<file path="src/rtl/dm_ctrl.sv">
// Data-memory access controller: serialises one core load/store at a time onto
// the data-memory port and returns a registered response with per-type counters.
module dm_ctrl #(
  parameter int unsigned RD_WAIT = 1
) (
  input  logic        clk,
  input  logic        rst_f,
  input  logic        req_valid,
  output logic        req_ready,
  input  logic        req_we,
  input  logic [15:0] req_addr,
  input  logic [31:0] req_wdata,
  output logic        rsp_valid,
  input  logic        rsp_ready,
  output logic [31:0] rsp_rdata,
  output logic [15:0] dm_read_addr,
  output logic [15:0] dm_write_addr,
  output logic [31:0] dm_write_data,
  output logic        dm_we,
  input  logic [31:0] dm_read_data,
  output logic [15:0] n_loads,
  output logic [15:0] n_stores
);

  localparam logic [2:0] ST_IDLE    = 3'd0;
  localparam logic [2:0] ST_RD_WAIT = 3'd1;
  localparam logic [2:0] ST_WR_HI   = 3'd2;
  localparam logic [2:0] ST_WR_LO   = 3'd3;
  localparam logic [2:0] ST_RESP    = 3'd4;

  logic [2:0]  state;
  logic [3:0]  wait_cnt;
  logic        resp_is_load;
  logic [15:0] load_cnt;
  logic [15:0] store_cnt;

  // Gated by rst_f so the core sees "not ready" for the whole reset window.
  assign req_ready = (state == ST_IDLE) && rst_f;
  assign n_loads   = load_cnt;
  assign n_stores  = store_cnt;

  always_ff @(posedge clk or negedge rst_f) begin
    if (!rst_f) begin
      state         <= ST_IDLE;
      wait_cnt      <= '0;
      resp_is_load  <= 1'b0;
      rsp_valid     <= 1'b0;
      rsp_rdata     <= '0;
      dm_read_addr  <= '0;
      dm_write_addr <= '0;
      dm_write_data <= '0;
      dm_we         <= 1'b0;
      load_cnt      <= '0;
      store_cnt     <= '0;
    end else begin
      case (state)
        ST_IDLE: begin
          if (req_valid) begin
            resp_is_load <= !req_we;
            if (req_we) begin
              dm_write_addr <= req_addr;
              dm_write_data <= req_wdata;
              state         <= ST_WR_HI;
            end else begin
              dm_read_addr <= req_addr;
              wait_cnt     <= 4'(RD_WAIT);
              state        <= ST_RD_WAIT;
            end
          end
        end
        ST_RD_WAIT: begin
          if (wait_cnt == 4'd1) begin
            rsp_rdata <= dm_read_data;
            rsp_valid <= 1'b1;
            wait_cnt  <= '0;
            state     <= ST_RESP;
          end else begin
            wait_cnt <= wait_cnt - 4'd1;
          end
        end
        ST_WR_HI: begin
          dm_we <= 1'b1;
          state <= ST_WR_LO;
        end
        ST_WR_LO: begin
          // Falling dm_we here is the memory's write-commit strobe.
          dm_we     <= 1'b0;
          rsp_rdata <= '0;
          rsp_valid <= 1'b1;
          state     <= ST_RESP;
        end
        ST_RESP: begin
          if (rsp_ready) begin
            rsp_valid <= 1'b0;
            state     <= ST_IDLE;
            if (resp_is_load) load_cnt  <= load_cnt + 16'd1;
            else              store_cnt <= store_cnt + 16'd1;
          end
        end
        default: state <= ST_IDLE;
      endcase
    end
  end

endmodule

</file>
<file path="config.mk">
export PLATFORM = ihp-sg13g2
export DESIGN_NAME = dm_ctrl
export DESIGN_NICKNAME = d
export VERILOG_FILES = /design/src/rtl/dm_ctrl.sv
export SDC_FILE = /design/constraint.sdc
export NUM_CORES = 1
export LEC_CHECK = 0
export BUFFER_PORTS_ARGS = -buffer_cell sg13g2_buf_2
export CORE_ASPECT_RATIO = 0.9
export CORE_MARGIN = 20
export CORE_UTILIZATION = 51
export DETAILED_ROUTE_END_ITERATION = 10
export PLACE_DENSITY = 0.82
export SLEW_MARGIN = 10
export SYNTH_ARGS = -nofsm -noshare
export SYNTH_HDL_FRONTEND = slang
export SYNTH_SLANG_ARGS = --single-unit
</file>
<file path="constraint.sdc">
create_clock -name clk -period 1.34 [get_ports clk]
set_input_delay 0.134 -clock clk [delete_from_list [all_inputs] [get_ports clk]]
set_output_delay 0.134 -clock clk [all_outputs]
set_load 0.01 [all_outputs]
</file>
==> results of run 1 <==
==> flip-flops by register name, summed over array words and instances (netlist names) <==
name,flops
dm_read_addr,16
rsp_valid,1
rsp_rdata,32
wait_cnt,4
dm_write_data,32
dm_write_addr,16
n_stores,16
n_loads,16
resp_is_load,1
dm_we,1
state,3
==> power by group through the flow <==
| stage | clock network (mW) | logic [mW] | registers, mW |
|---|---|---|---|
| CTS | 5.08 | 3.55 | 8.42 |
| floorplan | 0 | 1.51 | 8.54 |
| finish | 5.06 | 3.62 | 8.47 |
| global placement | 0 | 3.29 | 8.39 |
| detailed placement | 0 | 3.40 | 8.43 |
| global route | 5.30 | 3.91 | 8.60 |
==> what timing repair did <==
action                     in CTS  in global routing
gates resized for setup         0                  0
setup endpoints to repair       0                  3
setup buffers                   0                  1
hold buffers                   80                  0
hold endpoints to repair       96                  0
==> synth_stat cells <==
master / count
sg13g2_or2_1: 3
sg13g2_a22oi_1: 1
sg13g2_nor3_2: 2
sg13g2_buf_8: 1
sg13g2_nand2b_1: 6
sg13g2_xnor2_1: 19
sg13g2_buf_16: 1
sg13g2_a21o_1: 1
sg13g2_mux2_1: 65
sg13g2_buf_4: 5
sg13g2_nor4_2: 1
sg13g2_nor2_2: 1
sg13g2_dfrbpq_1: 138
sg13g2_nor2b_2: 2
sg13g2_xor2_1: 13
sg13g2_and3_1: 2
sg13g2_buf_2: 13
sg13g2_nand3_1: 11
sg13g2_inv_1: 43
sg13g2_a21oi_1: 3
sg13g2_nor3_1: 10
sg13g2_nor4_1: 4
sg13g2_and4_1: 2
sg13g2_nor2b_1: 2
sg13g2_nand2_1: 50
sg13g2_buf_1: 6
sg13g2_nand3b_1: 1
sg13g2_nor2_1: 8
sg13g2_and2_1: 3
sg13g2_o21ai_1: 35
sg13g2_nand4_1: 11
==> area by class of cell <==
cell class	instances	area, µm²	area share
Clock buffer	49	1500	0.0977
Clock inverter	10	54.4	0.00354
Inverter	43	234	0.0152
Multi-Input combinational cell	256	3070	0.200
Sequential cell	138	6760	0.439
Timing Repair Buffer	353	3770	0.245
==> metrics by stage <==
step / setup slack [ns] / hold slack [ns]
2_1_floorplan: 0.290 / 0.230
3_3_place_gp: 0.170 / 0.266
3_5_place_dp: 0.0839 / 0.268
4_1_cts: 0.0715 / 0.00261
5_1_grt: 0.00902 / 0.00829
6_report: 0.144 / 0.0123
==> worst max-delay path, stage by stage, from the launching register on <==
cell             delay, ns
sg13g2_dfrbpq_1       0.25
sg13g2_nor2b_2        0.18
sg13g2_nand4_1        0.26
sg13g2_nor4_1         0.24
sg13g2_xor2_1         0.14
==> cells by family after synthesis <==
family          after synthesis  synth area share
flops                       138             0.652
simple gates                119             0.102
buf+inv                      69            0.0518
mux                          65             0.114
compound gates               40            0.0355
xor+xnor                     32            0.0448
==> worst max-delay path by stage <==
stage | startpoint | end | slack, ns | cells past startpoint
after floorplan | n_loads[5] | n_loads[15] | 0.29 | 5
after global placement | state[1] | dm_write_addr[9] | 0.17 | 5
after detailed placement | state[1] | dm_write_addr[6] | 0.08 | 5
after CTS | state[1] | dm_write_addr[7] | 0.07 | 5
after global routing | state[2] | n_stores[15] | 0.009 | 4
final | state[2] | n_stores[15] | 0.14 | 4
==> layer usage <==
metal | routed length [µm] | share of wire | vias up
Metal4 | 781 | 0.029 | 0
Metal3 | 11500 | 0.43 | 125
Metal5 | 0 | 0 | -
Metal2 | 14600 | 0.54 | 2293
Metal1 | - | - | 2409
==> impl_results.md, run 1 <==
- Static Leak: between 400 and 500 nW
- Endpoint kind of the worst setup timing path: flop
- Result of the run: finished with violations
- Maximum count of clock buffers along a single path: 3
- Violations in the final reports: max-fanout violations
- Critical path required time: about 1.6 ns
- Vertical extent of the die: 175 µm
- All-layer global routing usage: 0.107
- Initial standard-cell utilization of the core: 0.523
- Final Routed Wirelength: 26.9 mm
- Top cells by area in the synthesized netlist: sg13g2_dfrbpq_1 (65%), sg13g2_mux2_1 (11%), sg13g2_nand2_1 (3.5%), sg13g2_o21ai_1 (3.1%), sg13g2_xnor2_1 (2.7%)
- Yosys Warn Count: 1
- CTS H-tree lvls: 5
- Most common cell after layout, fill and taps aside: sg13g2_buf_2
- Highest-count cells in the layout ignoring fill and taps: sg13g2_buf_2 (219), sg13g2_dfrbpq_1 (138), sg13g2_dlygate4sd3_1 (80)
- Reg2Reg Capture Point: n_stores[15]
- Type of the worst min-delay path: input port to flop
- Final-layout fill cell count: roughly 660
- Area of the core: just under 20000 µm²
- Switching power as a share of total power: 0.230
- Half-perimeter wire length of the detailed placement result: between 15 and 20 mm
- Share of power burned in combinational logic: 0.211
- Flip-flop and latch count after synthesis: 138
- Relative slew slack: 0.891
- Metal4 Use GR: 0.00255
- Final count of pins violating max slew: 0
- Clock transition at the registers of the reported paths: 0.03 ns
- Number of core rows: 35
- Layer with the highest usage after global routing: Metal2
- Residual DRC count: 0
- Routability Congestion: between 0.6 and 0.7
- Clock Latency Late Sink: about 0.36 ns
- Final instance area: ~15000 µm²
- Worst EP arrival: approximately 1.4 ns
- Final period util: 0.893
- Final count of negative-setup-slack endpoints: 0
- Routed length per placed instance: roughly 32 µm
- # nets final: ~930
- Path depth of the worst reg2reg path: 4
- Ratio of total power to cell area: approximately 1100 nW/µm²
- Clock network power share: 0.295
- Most area-hungry cell type in the Yosys netlist: sg13g2_dfrbpq_1
- Maximum resistive drop on vdd: roughly 13 mV
- Reg2Reg Setup Slack: 0.14 ns
- Number of antenna violations at the first check in global routing: 0
- Final hold vios: 0
- Area of the mapped netlist: approximately 10000 µm²
- Post-Synthesis Net Count: approximately 550
- First drt pass iteration count: 4
- Power Internal: about 13 mW
- Startpoint class of the critical path: flop
- Pin count of the biggest net entering global routing: 17
- Sink of the worst hold path: state[1]
- First DRT Iteration DRCs: ~310
- Top Ports: 216
- Hold path depth: 3
- Remaining number of nets flagged by the antenna check after routing: 0
- Area overhead of the layout relative to synthesis: 48.4%
- Reported net switching power: slightly below 4 mW
- Global route overflow: 0
- Reg-to-reg critical path startpoint: state[2]
- Fraction of layout instances using a drive strength above 1: 0.335
- Summed negative setup slack over all endpoints: 0 ns
- N_diodes: 0
- Share of the synthesized area in the top cell type: 0.652
- Clock root buffer: sg13g2_buf_8
- Beginning of the worst hold path: req_we
- Synthesized netlist cell count: between 400 and 500
- Transition time of the tightest slew-check pin: ~0.27 ns
- Area after detailed placement: about 13000 µm²
- Die Area: between 30000 and 40000 µm²
- Seq pwr share: 0.494
- Non-filler instance count after layout: 849
- Pins over their fanout limit: 1
- Core occupancy in the finished layout: 0.777
- Unrepaired setup endpoints after global routing: false
- Top achievable clock speed: 0.836 GHz
- Number of max-cap violations: 0
- Total chip power: between 15 and 20 mW
- Routed via count divided by cell count: roughly 5.7
- Register area share after synthesis: 0.652
- Metal3 usage in global routing: 0.161
- Critical path peak fanout: 7
- Number of buffers added by the clock tree synthesis step: a little under 50
- Per-instance average area after synthesis: about 22 µm²
- Clock tree from TritonCTS: built
- Number of different library cells in the post-synthesis netlist: 31
- Worst setup path class: flop to flop
- Post-Route Skew: ~0.0046 ns
- GR Layer Usage Metal2: 0.280
- Overall via count from detail_route: between 4000 and 5000
- Number of cells after detailed placement: 709
- Number of global-route vias before repair: 5096
- Final Critical Period: 1.20 ns
- IO Port Bufs: between 200 and 250
- Clock Sink Count: around 140
- First-pass GRT wire length: between 40 and 50 mm
- Number of well taps: 0
- X dimension of the die: 190 µm
Power figures use the tool's default switching activity.
==> run 2, diff against run 1 <==
==> config.mk (replaced) <==
export PLATFORM = ihp-sg13g2
export DESIGN_NAME = dm_ctrl
export DESIGN_NICKNAME = d
export VERILOG_FILES = /design/src/rtl/dm_ctrl.sv
export SDC_FILE = /design/constraint.sdc
export NUM_CORES = 1
export LEC_CHECK = 0
export ABC_AREA = 1
export BUFFER_PORTS_ARGS = -buffer_cell sg13g2_buf_2
export CORE_ASPECT_RATIO = 0.9
export CORE_MARGIN = 20
export CORE_UTILIZATION = 50
export DETAILED_ROUTE_END_ITERATION = 10
export HOLD_SLACK_MARGIN = 0.02
export PLACE_DENSITY = 0.81
export SLEW_MARGIN = 30
export SYNTH_ARGS = -nofsm -noshare
export SYNTH_HDL_FRONTEND = slang
export SYNTH_SLANG_ARGS = --single-unit
==> run 2 against run 1 <==
Compared with the run above: the run still ends with max-fanout violations unresolved; core utilization increased by 0.93 points; fmax is 9.6% lower; sequential share of layout area shrank 0.79 points; clock skew grew 0.0042 ns; synthesized cell count rose by 12%; critical path type unchanged.
==> impl_results.md, run 2 <==
- Reg2Reg Setup Slack: 0.02 ns
- IO Port Bufs: roughly 220
- Endpoint kind of the worst setup timing path: flop
- Fraction of layout instances using a drive strength above 1: 0.336
- Area of the mapped netlist: about 10000 µm²
- Hold path depth: 4
- Half-perimeter wire length of the detailed placement result: 18.2 mm
- CTS H-tree lvls: 5
- Vertical extent of the die: 176 µm
- Biggest cell delay along the critical path: between 0.15 and 0.2 ns
- Post-Route Skew: just under 0.009 ns
- Maximum count of clock buffers along a single path: 3
- Startpoint class of the critical path: flop
- Commonest register cell after synthesis: sg13g2_dfrbpq_1
- Per-instance average area after synthesis: between 15 and 20 µm²
- Post-Synthesis Net Count: approximately 610
- Unrepaired setup endpoints after global routing: true
- Result of the run: finished with violations
- Clock Latency Late Sink: approximately 0.36 ns
- Flip-flop and latch count after synthesis: around 140
- Ratio of total power to cell area: around 1000 nW/µm²
- Largest registers ranked by flip-flop count: dm_write_data (32), rsp_rdata (32)
- Final count of negative-setup-slack endpoints: 0
- Maximum resistive drop on vdd: 10.9 mV
- Worst setup path class: flop to flop
- N_diodes: 0
- Routability Congestion: 0.594
- Most common cell after layout, fill and taps aside: sg13g2_buf_2
- Top Ports: between 200 and 250
- Clock root buffer: sg13g2_buf_8
- Clock transition at the registers of the reported paths: 0.03 ns
- Overall via count from detail_route: 5106
- Setup slack of the critical path after layout: 0.0172 ns
- Number of buffers added by the clock tree synthesis step: between 40 and 50
- Relative slew slack: 0.898
- Remaining number of nets flagged by the antenna check after routing: 0
- Most common cell in the synthesized netlist: sg13g2_dfrbpq_1
- Transition time of the tightest slew-check pin: 0.255 ns
- Crit-path slowest cell: sg13g2_dfrbpq_2
- CP most frequent cell: sg13g2_nand2_2
- Final hold vios: 0
- Number of max-cap violations: 0
- # nets final: slightly above 1000
- First drt pass iteration count: 4
- Reg-to-reg critical path startpoint: state[0]
- First-pass GRT wire length: ~39 mm
- Final Routed Wirelength: 26.4 mm
- Worst EP arrival: between 1.5 and 2 ns
- Number of global-route vias before repair: between 5000 and 6000
- Worst slack at placement: around 0.011 ns
- First DRT Iteration DRCs: between 300 and 400
- Initial standard-cell utilization of the core: 0.514
- Area overhead of the layout relative to synthesis: 52.9%
- Top achievable clock speed: ~0.76 GHz
- Type of the worst min-delay path: input port to flop
- Die Area: 33600 µm²
- Area of the core: about 20000 µm²
- Pins over their fanout limit: 1
- Beginning of the worst hold path: rsp_ready
- Number of core rows: 35
- Highest-count cells in the layout ignoring fill and taps: sg13g2_buf_2 (225), sg13g2_dfrbpq_1 (137), sg13g2_inv_1 (88)
- Top cells by area in the synthesized netlist: sg13g2_dfrbpq_1 (66%), sg13g2_mux2_1 (5.7%), sg13g2_nand2_1 (4.4%), sg13g2_inv_1 (4.1%), sg13g2_xnor2_1 (3.4%)
- Register area share after synthesis: 0.659
- Global route overflow: 0
- First element of the critical path: state[0]
- Routed via count divided by cell count: 5.48
- Leading post-synthesis cells by instance count: sg13g2_dfrbpq_1 (138), sg13g2_inv_1 (78), sg13g2_nand2_1 (62), sg13g2_nor2_1 (43)
- Pin count of the biggest net entering global routing: 17
- Final Critical Period: roughly 1.3 ns
- Path depth of the worst reg2reg path: 13
- Series of cell instances along the critical path: nor2_2 -> nand2_2 -> nor2_2 -> nand2_2 -> nor2_2 -> nand2_2 -> nor2b_2 -> nand2_2 -> nor2_2 -> nand2_2 -> nor2b_2 -> nand2_2 -> xnor2_1
- Clock tree from TritonCTS: built
- Reg2Reg Capture Point: n_loads[12]
- Number of well taps: 0
- Residual DRC count: 0
- Yosys Warn Count: 1
- Critical path peak fanout: 3
- Final period util: 0.987
- Final count of pins violating max slew: 0
- Number of antenna violations at the first check in global routing: 0
- Static Leak: between 400 and 500 nW
- Sink of the worst hold path: state[2]
- Most area-hungry cell type in the Yosys netlist: sg13g2_dfrbpq_1
- Routed length per placed instance: roughly 28 µm
- Number of different library cells in the post-synthesis netlist: 22
- All-layer global routing usage: 0.104
- Clock Sink Count: between 100 and 150
- Violations in the final reports: max-fanout violations
- X dimension of the die: roughly 190 µm
- Post-Route Hold Slack: around 0.038 ns
- Synthesized netlist cell count: 520
- Critical path required time: around 1.6 ns
- Share of the synthesized area in the top cell type: 0.659
-- run 2: logic make-up after synthesis --
kind of cell	share of synthesized area
multiplexers	0.0566
buffers and inverters	0.0563
XOR/XNOR	0.0425
flip-flops	0.659
AND/OR/NAND/NOR	0.120
AO/OA/AOI/OAI	0.0648
-- run 2: worst max-delay path, delay by kind of cell (launching register included) --
family           cells  cell delay (ns)
XOR/XNOR             1             0.09
flip-flops           1             0.19
AND/OR/NAND/NOR     12             0.92
-- run 2: repair_timing --
item / in CTS / in global routing
resized for setup: 0 / 15
endpoints found under the setup margin: 0 / 47
hold endpoints to repair: 99 / 0
setup buffers: 0 / 11
hold buffers: 82 / 0
-- run 2: worst max-delay path by stage --
stage / end / slack [ns] / depth (start not counted)
after floorplan: n_loads[12] / 0.13 / 12
after global placement: n_stores[12] / 0.07 / 13
after global routing: n_stores[15] / -0.12 / 8
after CTS: n_stores[12] / 0.008 / 13
after detailed placement: n_stores[12] / 0.01 / 13
final: n_loads[12] / 0.02 / 13
-- run 2: cell type report --
cell class                      count  area, µm²
Clock inverter                     10       54.4
Inverter                           78        425
Fill cell                         726       4260
Multi-Input combinational cell    286       2960
Clock buffer                       49       1500
Timing Repair Buffer              370       3970
Sequential cell                   138       6760
-- run 2: power by group --
group / switching (mW) / total [mW] / internal [mW]
combinational: 1.66 / 3.24 / 1.57
clock: 1.48 / 5.03 / 3.55
sequential: 0.509 / 7.98 / 7.47
-- run 2: layer usage --
| metal | vias up | global-route usage | wire [µm] |
|---|---|---|---|
| Metal1 | 2583 | - | - |
| Metal2 | 2397 | 0.288 | 15400 |
| Metal3 | 126 | 0.142 | 10100 |
| Metal4 | 0 | 0.00388 | 895 |
| Metal5 | - | 0 | 0 |
-- run 2: metrics by stage --
stage	total power, mW	instance area (µm²)	instances	setup TNS, ns	utilization
final	16.3	15700	931	0	0.786
after global routing	16.9	15700	931	-0.434	0.786
after CTS	16.2	15500	920	0	0.779
after detailed placement	11.0	12600	779	0	0.633
after global placement	10.9	12600	779	0	0.633
after floorplan	9.29	10300	520	0	-
==> run 3, diff against run 2 <==
--- a/config.mk
+++ b/config.mk
@@ -12,7 +12,7 @@
 export CORE_UTILIZATION = 50
 export DETAILED_ROUTE_END_ITERATION = 10
 export HOLD_SLACK_MARGIN = 0.02
-export PLACE_DENSITY = 0.81
+export PLACE_DENSITY = 0.86
 export SLEW_MARGIN = 30
 export SYNTH_ARGS = -nofsm -noshare
 export SYNTH_HDL_FRONTEND = slang
==> run 3 against run 2 <==
Compared with the run above: the flow finishes with violations (max-fanout violations, negative setup slack); clock skew grew 0.00065 ns; critical path depth stayed put; highest routed layer unchanged; largest power group unchanged; critical path type unchanged; core utilization increased by 0.16 points; sequential power increased by 0.8%.
==> impl_results.md, run 3 (same netlist as run 2, synthesis figures left out) <==
- Result of the run: finished with violations
- Violations in the final reports: max-fanout violations, negative setup slack
- X dimension of the die: between 150 and 200 µm
- First-pass GRT wire length: 40.4 mm
- Routed via count divided by cell count: roughly 5.7
- Clock transition at the registers of the reported paths: around 0.020 ns
- Clock tree from TritonCTS: built
- Initial standard-cell utilization of the core: 0.514
- Routed length per placed instance: 30.3 µm
- N_diodes: 0
- Half-perimeter wire length of the detailed placement result: 18.6 mm
- Final hold vios: 0
- Number of global-route vias before repair: between 5000 and 6000
- Final period util: 1.03
- Residual DRC count: 0
- Final Critical Period: between 1 and 1.5 ns
- Top achievable clock speed: 0.722 GHz
- Type of the worst min-delay path: input port to flop
- Number of antenna violations at the first check in global routing: 0
- Ratio of total power to cell area: roughly 1000 nW/µm²
- Remaining number of nets flagged by the antenna check after routing: 0
- Worst EP arrival: 1.62 ns
- Pin count of the biggest net entering global routing: 17
- Top Ports: 216
- Post-Route Skew: 0.00952 ns
- First DRT Iteration DRCs: around 320
- Switching power as a share of total power: 0.230
- Highest-count cells in the layout ignoring fill and taps: sg13g2_buf_2 (230), sg13g2_dfrbpq_1 (133), sg13g2_inv_1 (86)
- Post-Route Hold Slack: between 0.06 and 0.07 ns
- Clock Latency Late Sink: about 0.36 ns
- WL Metal2: between 15 and 20 mm
- Number of max-cap violations: 0
- Maximum resistive drop on vdd: about 11 mV
- IO Port Bufs: about 220
- Endpoint kind of the worst setup timing path: flop
- Final count of negative-setup-slack endpoints: 2
- Routability Congestion: just under 0.6
- Maximum count of clock buffers along a single path: 3
- Power Internal: ~13 mW
- Area after detailed placement: 12600 µm²
- Clock Sink Count: roughly 140
- Number of buffers added by the clock tree synthesis step: approximately 50
- Die Area: between 30000 and 40000 µm²
- Relative slew slack: 0.892
- Seq pwr share: 0.491
- Critical path peak fanout: 3
- Startpoint class of the critical path: flop
- Critical path required time: 1.58 ns
- Biggest cell delay along the critical path: roughly 0.18 ns
- Series of cell instances along the critical path: nor2_2 -> nand2_2 -> nor2_2 -> nand2_2 -> nor2_2 -> nand2_2 -> nor2b_2 -> nand2_2 -> nor2_2 -> nand2_2 -> nor2b_2 -> nand2_2 -> xnor2_1
- Routed wl Metal3: about 11 mm
- Final Routed Wirelength: 28.5 mm
- Crit-path slowest cell: sg13g2_dfrbpq_1
- Vertical extent of the die: ~180 µm
- Final-layout fill cell count: ~680
- Unrepaired setup endpoints after global routing: true
- Transition time of the tightest slew-check pin: about 0.27 ns
- Fraction of layout instances using a drive strength above 1: 0.345
- Overall via count from detail_route: 5326
- Most common cell after layout, fill and taps aside: sg13g2_buf_2
- Pins over their fanout limit: 1
- CTS H-tree lvls: 5
- Share of power burned in combinational logic: 0.201
- First drt pass iteration count: 5
- Setup slack of the critical path after layout: -0.0453 ns
- # nets final: roughly 1000
- Number of core rows: 35
- Area of the core: about 20000 µm²
- Static Leak: about 430 nW
- Metal4 routed wirelength: between 1.5 and 2 mm
- Clock root buffer: sg13g2_buf_8
- All-layer global routing usage: 0.107
- CP most frequent cell: sg13g2_nand2_2
- Worst setup path class: flop to flop
- Clock network power share: 0.308
- Reported net switching power: 3.78 mW
- Area overhead of the layout relative to synthesis: 53.2%
- Final instance area: between 15000 and 20000 µm²
- Global route overflow: 0
- Largest registers ranked by flip-flop count: dm_write_data (32), rsp_rdata (32)
- Final count of pins violating max slew: 0
- Number of well taps: 0
[run 3: power groups by stage]
stage	combinational (mW)	sequential, mW	clock (mW)
2_1_floorplan	1.11	8.18	0
3_3_place_gp	2.87	7.96	0
3_5_place_dp	3.01	8.01	0
4_1_cts	3.17	8.00	5.07
5_1_grt	3.57	8.13	5.30
6_report	3.30	8.04	5.05
[run 3: path summary, 6_finish.rpt]
kind	start	end	slack, ns	depth (start not counted)
worst max-delay path	state[0]	n_loads[12]	-0.05	13
worst min-delay path	rsp_ready	state[2]	0.06	4
worst max register to register	state[0]	n_loads[12]	-0.05	13
worst min register to register	n_stores[8]	n_stores[8]	0.29	1
max in group asynchronous	rst_f	wait_cnt[1]	0.39	4
min in group asynchronous	rst_f	n_loads[9]	0.41	2
[run 3: stage by stage]
step / TNS [ns] / setup WS (ns) / total power [mW] / std cells / utilization
after CTS: -0.0120 / -0.0120 / 16.2 / 919 / 0.777
after detailed placement: 0 / 0.00872 / 11.0 / 776 / 0.630
final: -0.0490 / -0.0453 / 16.4 / 939 / 0.788
after global routing: -0.638 / -0.133 / 17.0 / 939 / 0.788
after floorplan: 0 / 0.130 / 9.29 / 520 / -
after global placement: 0 / 0.0704 / 10.8 / 776 / 0.630
[run 3: layout make-up]
class                      count  area (µm²)  share of cell area
sequential                   138        6770               0.431
clock inverter                10        54.4             0.00346
timing repair buffer         378        3970               0.253
clock buffer                  49        1500              0.0957
inverter                      78         428              0.0273
multi-input combinational    286        2980               0.190
[run 3: critical path: cells and delay by family, from the launching register on]
kind / cells / cell delay [ns]
simple gates: 12 / 0.98
xor+xnor: 1 / 0.09
flops: 1 / 0.18
[run 3: metal layers]
layer   vias to the layer above  track usage  share of wire
Metal1                     2590            -              -
Metal5                        -            0              0
Metal4                        0      0.00630          0.053
Metal2                     2533        0.293           0.57
Metal3                      203        0.147           0.38
[run 3: repair_timing]
| item | in CTS | in global routing |
|---|---|---|
| resized for setup | 4 | 19 |
| pin swaps | 1 | 14 |
| hold buffers | 83 | 0 |
| hold endpoints to repair | 100 | 0 |
| setup buffers | 1 | 20 |
| endpoints found under the setup margin | 8 | 75 |
